[src/rtl/mby_egr_pkg.sv]
// Shared types and constants for the egress MC shared-table requester.
package mby_egr_pkg;

  localparam int unsigned MC_TBL_ADDR_W = 14;
  localparam int unsigned MC_TBL_DATA_W = 64;
  localparam int unsigned MC_TBL_TAG_W  = 3;

  typedef struct packed {
    logic [MC_TBL_ADDR_W-1:0] addr;
    logic [MC_TBL_TAG_W-1:0]  tag;
  } mc_tbl_req_t;

  typedef struct packed {
    logic [MC_TBL_TAG_W-1:0]  tag;
    logic [MC_TBL_DATA_W-1:0] data;
  } mc_tbl_rsp_t;

  typedef enum logic {StIdle, StIssue} mc_req_st_e;

endpackage

[src/rtl/mby_egr_rr_arb.sv]
// Generic N-way round-robin arbiter: grants the first requester at or after the pointer,
// pointer moves past the winner when advance is asserted.
module mby_egr_rr_arb #(
  parameter int unsigned N = 4
) (
  input  logic         cclk,
  input  logic         rst,
  input  logic [N-1:0] req,
  input  logic         advance,
  output logic [N-1:0] gnt
);

  localparam int unsigned PTR_W = (N > 1) ? $clog2(N) : 1;

  logic [PTR_W-1:0] ptr_q, ptr_d, gnt_idx, sel;
  logic             found;
  int unsigned      pos;

  always_comb begin
    gnt     = '0;
    gnt_idx = '0;
    found   = 1'b0;
    pos     = 0;
    sel     = '0;
    for (int unsigned i = 0; i < N; i++) begin
      pos = 32'(ptr_q) + i;
      if (pos >= N) pos = pos - N;
      sel = PTR_W'(pos);
      if (!found && req[sel]) begin
        found      = 1'b1;
        gnt[sel]   = 1'b1;
        gnt_idx    = sel;
      end
    end
  end

  always_comb begin
    ptr_d = ptr_q;
    if (advance && found) begin
      ptr_d = (gnt_idx == PTR_W'(N - 1)) ? '0 : gnt_idx + PTR_W'(1);
    end
  end

  always_ff @(posedge cclk or posedge rst) begin
    if (rst) ptr_q <= '0;
    else     ptr_q <= ptr_d;
  end

endmodule

[src/rtl/mby_egr_mc_table_req_arb.sv]
// Egress MC shared-table requester: RR channel arbitration, tagged credit-limited requests,
// out-of-order response routing. Optional per-tag timeout via MBY_EGR_MC_TABLE_TIMEOUT_EN.
module mby_egr_mc_table_req_arb
  import mby_egr_pkg::*;
#(
  parameter int unsigned N_CH      = 4,
  parameter int unsigned ADDR_W    = MC_TBL_ADDR_W,
  parameter int unsigned DATA_W    = MC_TBL_DATA_W,
  parameter int unsigned MAX_OUTST = 8,
  parameter int unsigned TAG_W     = $clog2(MAX_OUTST),
  parameter int unsigned TMO_CYC   = 1024
) (
  input  logic                   cclk,
  input  logic                   rst,
  input  logic [N_CH-1:0]        ch_req_vld,
  input  logic [N_CH*ADDR_W-1:0] ch_req_addr,
  output logic [N_CH-1:0]        ch_req_rdy,
  output logic                   tbl_req_vld,
  output logic [ADDR_W-1:0]      tbl_req_addr,
  output logic [TAG_W-1:0]       tbl_req_tag,
  input  logic                   tbl_req_ack,
  input  logic                   tbl_rsp_vld,
  input  logic [TAG_W-1:0]       tbl_rsp_tag,
  input  logic [DATA_W-1:0]      tbl_rsp_data,
  output logic [N_CH-1:0]        ch_rsp_vld,
  output logic [DATA_W-1:0]      ch_rsp_data,
  output logic [TAG_W:0]         outst_cnt,
  output logic                   err_bad_tag,
  output logic                   err_timeout
);

  localparam int unsigned CH_W = $clog2(N_CH);

  mc_req_st_e            st_q, st_d;
  logic [MAX_OUTST-1:0]  alloc_q, alloc_d, tmo_free;
  logic [CH_W-1:0]       owner_q [MAX_OUTST];
  logic [ADDR_W-1:0]     req_addr_q, gnt_addr;
  logic [TAG_W-1:0]      req_tag_q, free_tag;
  logic [N_CH-1:0]       arb_req, rsp_vld_q;
  logic [DATA_W-1:0]     rsp_data_q;
  logic [CH_W-1:0]       gnt_ch;
  logic                  bad_tag_q, free_any, can_issue, grant, rsp_hit;

  // Lowest free tag; a tag freed this cycle is still marked allocated until the edge.
  always_comb begin
    free_any = 1'b0;
    free_tag = '0;
    for (int i = MAX_OUTST - 1; i >= 0; i--) begin
      if (!alloc_q[i]) begin
        free_any = 1'b1;
        free_tag = TAG_W'(i);
      end
    end
  end

  assign can_issue = !rst && ((st_q == StIdle) || tbl_req_ack) && free_any;
  assign arb_req   = ch_req_vld & {N_CH{can_issue}};
  assign grant     = |ch_req_rdy;

  mby_egr_rr_arb #(
    .N (N_CH)
  ) u_rr_arb (
    .cclk    (cclk),
    .rst     (rst),
    .req     (arb_req),
    .advance (grant),
    .gnt     (ch_req_rdy)
  );

  always_comb begin
    gnt_ch   = '0;
    gnt_addr = '0;
    for (int i = 0; i < int'(N_CH); i++) begin
      if (ch_req_rdy[i]) begin
        gnt_ch   = CH_W'(i);
        gnt_addr = ch_req_addr[i*ADDR_W +: ADDR_W];
      end
    end
  end

  assign rsp_hit = tbl_rsp_vld && alloc_q[tbl_rsp_tag];

  always_comb begin
    alloc_d = alloc_q & ~tmo_free;
    if (rsp_hit) alloc_d[tbl_rsp_tag] = 1'b0;
    if (grant)   alloc_d[free_tag]    = 1'b1;
  end

  always_comb begin
    st_d = st_q;
    if (grant)            st_d = StIssue;
    else if (tbl_req_ack) st_d = StIdle;
  end

  always_ff @(posedge cclk or posedge rst) begin
    if (rst) begin
      st_q       <= StIdle;
      alloc_q    <= '0;
      req_addr_q <= '0;
      req_tag_q  <= '0;
      rsp_vld_q  <= '0;
      rsp_data_q <= '0;
      bad_tag_q  <= 1'b0;
    end else begin
      st_q    <= st_d;
      alloc_q <= alloc_d;
      if (grant) begin
        req_addr_q <= gnt_addr;
        req_tag_q  <= free_tag;
      end
      rsp_vld_q <= rsp_hit ? (N_CH'(1) << owner_q[tbl_rsp_tag]) : '0;
      if (rsp_hit) rsp_data_q <= tbl_rsp_data;
      if (tbl_rsp_vld && !alloc_q[tbl_rsp_tag]) bad_tag_q <= 1'b1;
    end
  end

  // Owner entries are only meaningful while the tag is allocated, so no reset needed.
  always_ff @(posedge cclk) begin
    if (grant) owner_q[free_tag] <= gnt_ch;
  end

  always_comb begin
    outst_cnt = '0;
    for (int i = 0; i < int'(MAX_OUTST); i++) begin
      outst_cnt = outst_cnt + (TAG_W+1)'(alloc_q[i]);
    end
  end

`ifdef MBY_EGR_MC_TABLE_TIMEOUT_EN
  localparam int unsigned AGE_W = $clog2(TMO_CYC + 1);

  logic [AGE_W-1:0] age_q [MAX_OUTST];
  logic             tmo_q;

  // A response arriving in the expiry cycle wins over the timeout.
  always_comb begin
    for (int i = 0; i < int'(MAX_OUTST); i++) begin
      tmo_free[i] = alloc_q[i] && (age_q[i] == AGE_W'(TMO_CYC - 1)) &&
                    !(rsp_hit && (tbl_rsp_tag == TAG_W'(i)));
    end
  end

  always_ff @(posedge cclk or posedge rst) begin
    if (rst) begin
      for (int i = 0; i < int'(MAX_OUTST); i++) age_q[i] <= '0;
      tmo_q <= 1'b0;
    end else begin
      for (int i = 0; i < int'(MAX_OUTST); i++) begin
        age_q[i] <= (alloc_q[i] && alloc_d[i]) ? age_q[i] + AGE_W'(1) : '0;
      end
      if (|tmo_free) tmo_q <= 1'b1;
    end
  end

  assign err_timeout = tmo_q;
`else
  logic unused_tmo_cyc;
  assign unused_tmo_cyc = (TMO_CYC == 0);
  assign tmo_free       = '0;
  assign err_timeout    = 1'b0;
`endif

  assign tbl_req_vld  = (st_q == StIssue);
  assign tbl_req_addr = req_addr_q;
  assign tbl_req_tag  = req_tag_q;
  assign ch_rsp_vld   = rsp_vld_q;
  assign ch_rsp_data  = rsp_data_q;
  assign err_bad_tag  = bad_tag_q;

endmodule

[config.mk]
export PLATFORM = ihp-sg13g2
export DESIGN_NAME = mby_egr_mc_table_req_arb
export DESIGN_NICKNAME = d
export VERILOG_FILES = /design/src/rtl/mby_egr_pkg.sv /design/src/rtl/mby_egr_rr_arb.sv /design/src/rtl/mby_egr_mc_table_req_arb.sv
export SDC_FILE = /design/constraint.sdc
export NUM_CORES = 1
export LEC_CHECK = 0
export BUFFER_PORTS_ARGS = -buffer_cell sg13g2_buf_2
export CAP_MARGIN = 5
export CORE_ASPECT_RATIO = 0.6
export CORE_MARGIN = 25
export CORE_UTILIZATION = 55
export DETAILED_ROUTE_END_ITERATION = 10
export GPL_TIMING_DRIVEN = 0
export PLACE_DENSITY_LB_ADDON = 0.08
export RECOVER_POWER = 25
export SETUP_SLACK_MARGIN = 0.4
export SLEW_MARGIN = 20
export SYNTH_ARGS = -nofsm -noshare
export SYNTH_HDL_FRONTEND = slang
export SYNTH_HIERARCHICAL = 1
export SYNTH_SLANG_ARGS = --single-unit
[constraint.sdc]
create_clock -name cclk -period 7.3 [get_ports cclk]
set_clock_uncertainty 0.05 [all_clocks]
set_input_delay 0.73 -clock cclk [delete_from_list [all_inputs] [get_ports cclk]]
set_output_delay 0.73 -clock cclk [all_outputs]
set_load 0.005 [all_outputs]
---- Yosys cells after proc, flatten, opt, wreduce, memory -nomap -nowiden ----
Memory sizes are Yosys's and may differ from the RTL's.
Index checks and enable logic that the tools add are counted.
word-level totals
  register bits after elaboration ......... 97
  memory bits (writable) .................. 16
  output and inout bits ................... 96
  word-level logic and storage cells ...... 141
  memories kept ........................... 1
memory list
  name     depth  bits a word  read ports  clocked after memory_dff  write ports  line                            RTL
  owner_q  8      2            1           0                         1            mby_egr_mc_table_req_arb.sv:36  logic [CH_W-1:0] owner_q [MAX_OUTST];
cells by class
  add/sub/neg operators ................... 15
  order comparisons ....................... 16
  equality and inequality tests ........... 1
  shift operators ......................... 1
  muxes and demuxes ....................... 69
  bitwise gates (word level) .............. 8
  reductions and logical operators ........ 22
operators with widths
  operator             number
  $mux 14              4
  $mux 1               28
  $mux 3               8
  $mux 2               11
  $mux 4               5
  $add 4x1->4          4
  $mux 8               2
  $logic_and 1x1->1    14
  $lt 2x3->1 const B   4
  $or 4x4->4           3
  $ge 3x3->1 const B   3
  $and 8x8->8          1
  $bmux 1 s2           4
  $demux 1 s2          4
  $ge 2x1->1 const B   4
  $lt 3x4->1 const B   2
  $not 8->8            1
  $or 8x8->8           1
  $sub 2x1->2 const B  4
  $add 2x2->3 const B  2
  $demux 1 s3          2
  $ge 3x1->1 const B   2
  $logic_not 1->1      5
  $add 3x1->4          1
  other kinds (13)     13

---- Depth between registers and ports, before layout ----
  depth in word-level cells ............... 26
  depth in mapped cells ................... 23
  mapped depth without buffers ............ 18

---- By module ----
Netlist, hierarchy kept.
by module, submodules not included
  module                    instances  cells each  area an instance (sq um)
  mby_egr_mc_table_req_arb  1          494         9953.8
  mby_egr_rr_arb            1          39          426.3

---- Worst setup path after synthesis ----
OpenSTA, ideal clock, no wires.
  kind .................................... reg2reg
  start ................................... register alloc_q[0]
  end ..................................... memory owner_q[7][0] (netlist bit)
  data arrival time ....................... 2.544 ns
  data required time ...................... 7.128 ns
  path slack .............................. 4.584 ns
  cell stages (with the launch flop) ...... 23
  path buffers ............................ 5
  path through ............................ dfrbpq_1 buf_16 xor2_1 xnor2_1 nor4_1 nor3_1 and2_1 or2_1 a21oi_1 a21oi_1 inv_1 buf_8 or2_2 buf_8 nor3_1 buf_8 inv_8 and3_1 nand3_1 buf_4 nor2_2 nand2_1 mux2_1
between the ends
  cells in the longest elaborated chain, start to end .. 18
  elaborated cells between the ends (all ways) .. 34
  those cells by class .................... mux: 22; bitwise: 4; reduce/logical: 8
ends and longest elaborated chain
  item                              line                             RTL
  start: declaration                mby_egr_mc_table_req_arb.sv:35   logic [MAX_OUTST-1:0] alloc_q, alloc_d, tmo_free;
  start signal: assignment          mby_egr_mc_table_req_arb.sv:106  alloc_q <= alloc_d;
  $mux 1 (*)                        mby_egr_mc_table_req_arb.sv:49   if (!alloc_q[i]) begin
  $logic_and 1x1->1 (*)             mby_egr_mc_table_req_arb.sv:56   assign can_issue = !rst && ((st_q == StIdle) || tbl_req_ack) && free_any;
  $and 4x4->4 (*)                   mby_egr_mc_table_req_arb.sv:57   assign arb_req = ch_req_vld & {N_CH{can_issue}};
  named net arb_req[0]              mby_egr_mc_table_req_arb.sv:39   logic [N_CH-1:0] arb_req, rsp_vld_q;
  $bmux 1 s2                        mby_egr_rr_arb.sv:29             if (!found && req[sel]) begin
  $mux 1 (not written as such)      mby_egr_rr_arb.sv:29
  $mux 1                            mby_egr_rr_arb.sv:29
  $logic_not 1->1                   mby_egr_rr_arb.sv:29
  (+5 left out)                     -
  $logic_not 1->1                   mby_egr_rr_arb.sv:29
  $logic_and 1x1->1                 mby_egr_rr_arb.sv:29
  $mux 4 (*)                        mby_egr_rr_arb.sv:29
  named net ch_req_rdy[2]           mby_egr_mc_table_req_arb.sv:17   output logic [N_CH-1:0] ch_req_rdy,
  $reduce_or 4->1 (*)               mby_egr_mc_table_req_arb.sv:58   assign grant = |ch_req_rdy;
  named net grant                   mby_egr_mc_table_req_arb.sv:42   logic bad_tag_q, free_any, can_issue, grant, rsp_hit;
  $mux 1 (*)                        mby_egr_mc_table_req_arb.sv:119  if (grant) owner_q[free_tag] <= gnt_ch;
  $mux 1 (not written as such) (*)  mby_egr_mc_table_req_arb.sv:119
  end: declaration                  mby_egr_mc_table_req_arb.sv:36
Mark *: on every way through the listed nets, which the timed path passes. The rest lies on a longest branch. The select of a mux whose other input is x is not followed.

---- Worst setup path after layout ----
  start ................................... register alloc_q[0]
  end ..................................... memory owner_q[5][0] (netlist bit)
between the ends
  cells in the longest elaborated chain, start to end .. 18
  elaborated cells between the ends (all ways) .. 34
  those cells by class .................... mux: 22; bitwise: 4; reduce/logical: 8
ends and longest elaborated chain
  item                              line
  $mux 1 (*)                        mby_egr_mc_table_req_arb.sv:49
  $logic_and 1x1->1 (*)             mby_egr_mc_table_req_arb.sv:56
  $and 4x4->4 (*)                   mby_egr_mc_table_req_arb.sv:57
  named net arb_req[2]              mby_egr_mc_table_req_arb.sv:39
  $bmux 1 s2                        mby_egr_rr_arb.sv:29
  $mux 1 (not written as such)      mby_egr_rr_arb.sv:29
  $mux 1                            mby_egr_rr_arb.sv:29
  $logic_not 1->1                   mby_egr_rr_arb.sv:29
  (+4 left out)                     -
  $mux 1                            mby_egr_rr_arb.sv:29
  $logic_not 1->1                   mby_egr_rr_arb.sv:29
  $logic_and 1x1->1                 mby_egr_rr_arb.sv:29
  $mux 4 (*)                        mby_egr_rr_arb.sv:29
  $reduce_or 4->1 (*)               mby_egr_mc_table_req_arb.sv:58
  named net grant                   mby_egr_mc_table_req_arb.sv:42
  $mux 1 (*)                        mby_egr_mc_table_req_arb.sv:119
  $mux 1 (not written as such) (*)  mby_egr_mc_table_req_arb.sv:119
Marks and branches as above.

==> impl_results.rst <==
.. list-table::
   :header-rows: 1

   * - Metric
     - Value
   * - Result of the run
     - finished with violations
   * - Violations in the final reports
     - max-fanout violations
   * - Mux cell area share after synthesis
     - 0.156
   * - TritonCTS buffer count
     - 49
   * - Vias in the first global route
     - 5681
   * - Pins over their fanout limit
     - 1
   * - Tcrit/Tclk final
     - 0.556
   * - Remaining routing DRC violations
     - 0
   * - Total negative slack for setup checks
     - 0 ps
   * - Worst R2R Setup Slack
     - between 3000 and 4000 ps
   * - Slew at the pin with the worst max-slew slack
     - 405 ps
   * - Shortest period the worst path allows
     - 4060 ps
   * - Worst setup path start
     - alloc_q[0]$_DFF_PP0_
   * - Worst setup slack after placement
     - 3310 ps
   * - RSZ-0062 raised after global routing
     - false
   * - Class of the tightest hold or removal check
     - register to register
   * - I/O pins
     - approximately 230
   * - Power density normalized to cell area
     - 213 nW/um^2
   * - Setup Buffers After CTS
     - 0
   * - Fraction of synthesized cell area taken by the top area cell type
     - 0.533
   * - Classification of the worst setup path
     - register to register
   * - R2r worst-path depth
     - 24
   * - CP max FO
     - 8
   * - Number of hold buffers added after cts
     - 0
   * - Highest Clock Rate
     - between 0.2 and 0.25 GHz
   * - Bufs on Longest Clock Path
     - 3
   * - Top cell type by total area after synthesis
     - sg13g2_dfrbpq_1
   * - Port Buffer Count
     - 223
   * - Final critical-path setup slack
     - between 3000 and 4000 ps
   * - Finish-stage setup viols
     - 0
   * - Synth cell count leaders
     - sg13g2_dfrbpq_1, sg13g2_mux2_1, sg13g2_a22oi_1
   * - Number of filler cells placed in the layout
     - 673
   * - Initial detailed-routing violation count
     - around 380
   * - Minimum hold slack
     - 232 ps
   * - Total global routing track utilization
     - 0.109
   * - Starting Density
     - 0.576
   * - Latest clock arrival within the worst-skew pair
     - 360 ps
   * - Layout Cell Area excl Fill
     - 14400 sq um
   * - Avg WL per Cell
     - 33.5 microns
   * - Clock-pin slew reported for the worst setup and hold paths after clock tree synthesis
     - 30 ps
   * - Clock tree from TritonCTS
     - built
   * - Critical R2R Launch
     - alloc_q[0]$_DFF_PP0_
   * - Worst setup endpoint
     - owner_q[5][0]$_DFFE_PP_
   * - Ranking of synthesized cells by area
     - sg13g2_dfrbpq_1, sg13g2_mux2_1, sg13g2_a22oi_1, sg13g2_nand2b_1, sg13g2_inv_1
   * - Pleak
     - 359 nW
   * - Synthesized instance count
     - 533
   * - Category of the worst setup path capture point
     - register
   * - Horizontal die dimension
     - 227 microns
   * - Most instantiated library cell after synthesis
     - sg13g2_dfrbpq_1
   * - Detail Placement HPWL
     - 23800 microns
   * - Number of hold violations in the final report
     - 0
   * - CP Data Required Time
     - around 7500 ps
   * - Share of post-route cells with drive strength above 1
     - 0.342
   * - Total congestion overflow after global routing
     - 0
   * - Well Taps
     - 0
   * - Floorplan core area
     - roughly 18000 sq um
   * - Number of iterations in the first detailed-routing pass
     - 4
   * - Mean number of vias per cell
     - a little under 6
   * - Number of gates resized after cts
     - 0
   * - Clk sinks
     - 113
   * - Die outline height
     - approximately 160 microns
   * - Seq/Total Area, Yosys
     - 0.533
   * - Number of max-slew violations in the final report
     - 0
   * - Placed Area
     - between 10000 and 15000 sq um
   * - Capture point of the worst reg-to-reg path
     - owner_q[5][0]$_DFFE_PP_
   * - Largest family of logic cells by synthesized area
     - multiplexers
   * - Compound-gate portion of the synthesized area
     - 0.0956
   * - Number of diodes added for antenna fixing
     - 0
   * - Maximum number of pins on one net before global-route repair
     - 17
   * - Number of non-filler instances in the completed layout
     - 883
   * - Global-route wire length before repair
     - approximately 43000 microns
   * - Vias
     - around 5300
   * - Max-cap violations
     - 0
   * - Post-layout nets
     - around 1000
   * - Post-synthesis area per instance
     - 19.5 sq um
   * - Critical path startpoint category
     - register
   * - Count of antenna-violating nets left after detailed routing
     - 0
   * - Number of H-tree levels
     - 5
   * - Root buf cell
     - sg13g2_buf_8
   * - Number of warnings printed during yosys synthesis
     - 4
   * - Num rows
     - 27
   * - Wirelength, routed
     - 29600 microns
   * - Simple-gate share of the synthesized area
     - 0.130
   * - Post-placement cell count
     - 818
   * - Initial antenna violation count
     - 0
   * - Ys flop type
     - sg13g2_dfrbpq_1
   * - Final weighted congestion in routability-driven placement
     - 0.629
   * - Area growth, synth to finish
     - 39.1%
   * - Worst endpoint data arrival time
     - roughly 4300 ps
   * - Maximum VDD drop
     - a little under 4 mV
   * - DIE AREA
     - 35600 sq um
   * - Synth cell types
     - 39
   * - Post-synthesis instance area
     - 10400 sq um
   * - Max-slew headroom
     - 0.838
   * - Flops & latches, synth
     - 113
   * - Post-synthesis share of cell area spent on xor and xnor gates
     - 0.0168
[cell usage in the layout, fill, tap and decap left out, types with 8 or more instances in the layout]
master | synthesis | routed
sg13g2_nor2_1 | 21 | 21
sg13g2_xnor2_1 | 9 | 9
sg13g2_buf_1 | 20 | 69
sg13g2_mux2_1 | 82 | 82
sg13g2_a21oi_1 | 18 | 18
sg13g2_tiehi | 1 | 16
sg13g2_nor3_1 | 15 | 15
sg13g2_and2_1 | 9 | 9
sg13g2_or2_1 | 20 | 20
sg13g2_buf_8 | 4 | 37
sg13g2_buf_16 | 2 | 18
sg13g2_nand3_1 | 8 | 8
sg13g2_nor4_1 | 11 | 11
sg13g2_a22oi_1 | 49 | 49
sg13g2_nand2_1 | 17 | 17
sg13g2_o21ai_1 | 19 | 19
sg13g2_nand2b_1 | 23 | 23
sg13g2_buf_2 | 14 | 236
sg13g2_inv_1 | 34 | 49
sg13g2_dfrbpq_1 | 113 | 113
[cells by family after synthesis]
family	after synthesis
XOR/XNOR	12
AO/OA/AOI/OAI	95
multiplexers	87
AND/OR/NAND/NOR	147
flip-flops	113
buffers and inverters	77
other	2
[power by group]
part	total [mW]	switching, mW	internal, mW
clock network	0.913	0.258	0.654
registers	1.25	0.0859	1.16
logic	0.920	0.464	0.455
total	3.08	0.808	2.27
[state kept, by name, summed over array words and instances, names as in the netlist]
name,cells
alloc_q,8
ch_rsp_data,64
ch_rsp_vld,4
err_bad_tag,1
owner_q,16
tbl_req_addr,14
tbl_req_tag,3
tbl_req_vld,1
u_rr_arb/ptr_q,2
[worst max-delay path: stages, from the launching register on]
cell and delay, ps:
sg13g2_dfrbpq_1 220, sg13g2_buf_16 100, sg13g2_buf_1 200, sg13g2_xor2_1 220, sg13g2_xnor2_1 340, sg13g2_nor4_1 150, sg13g2_nor3_1 240, sg13g2_and2_1 240
sg13g2_inv_1 80, sg13g2_nor2_1 80, sg13g2_a21oi_1 100, sg13g2_inv_1 90, sg13g2_buf_8 100, sg13g2_or2_2 90, sg13g2_buf_8 70, sg13g2_buf_1 160
sg13g2_nor3_1 100, sg13g2_buf_8 110, sg13g2_buf_1 190, sg13g2_inv_8 60, sg13g2_and3_1 170, sg13g2_nand3_1 100, sg13g2_buf_4 110, sg13g2_nor3_1 330
sg13g2_mux2_1 240
[final cells by class]
| type | instances | area [sq um] | area share |
|---|---|---|---|
| Clock buffer | 49 | 1500 | 0.104 |
| Timing Repair Buffer | 271 | 2370 | 0.164 |
| Multi-Input combinational cell | 341 | 4140 | 0.287 |
| Buffer | 42 | 486 | 0.0337 |
| Sequential cell | 113 | 5540 | 0.383 |
| Inverter | 35 | 203 | 0.0141 |
| Tie cell | 17 | 123 | 0.00854 |
| Clock inverter | 15 | 81.6 | 0.00565 |
[how the worst min path moves through the flow]
stage	start	end	slack [ps]	cells after the start
after global routing	err_bad_tag$_DFFE_PP0P_	err_bad_tag$_DFFE_PP0P_	250	1
after global placement	err_bad_tag$_DFFE_PP0P_	err_bad_tag$_DFFE_PP0P_	220	1
final	err_bad_tag$_DFFE_PP0P_	err_bad_tag$_DFFE_PP0P_	230	1
after CTS	err_bad_tag$_DFFE_PP0P_	err_bad_tag$_DFFE_PP0P_	240	1
after floorplan	tbl_req_tag[0]$_DFFE_PP0P_	tbl_req_tag[0]$_DFFE_PP0P_	220	2
after detailed placement	err_bad_tag$_DFFE_PP0P_	err_bad_tag$_DFFE_PP0P_	230	1
[metrics by stage]
| stage | power (mW) | util |
|---|---|---|
| 2_1_floorplan | 1.77 | - |
| 3_3_place_gp | 2.10 | 0.694 |
| 3_5_place_dp | 2.16 | 0.713 |
| 4_1_cts | 3.08 | 0.801 |
| 5_1_grt | 3.23 | 0.801 |
| 6_report | 3.08 | 0.801 |
[metal layers]
| layer | track usage | share of wire | wire length [microns] |
|---|---|---|---|
| Metal5 | 0 | 0 | 0 |
| Metal4 | 0.00340 | 0.021 | 622 |
| Metal3 | 0.188 | 0.47 | 14000 |
| Metal2 | 0.251 | 0.51 | 15000 |
Power figures use the tool's default switching activity.
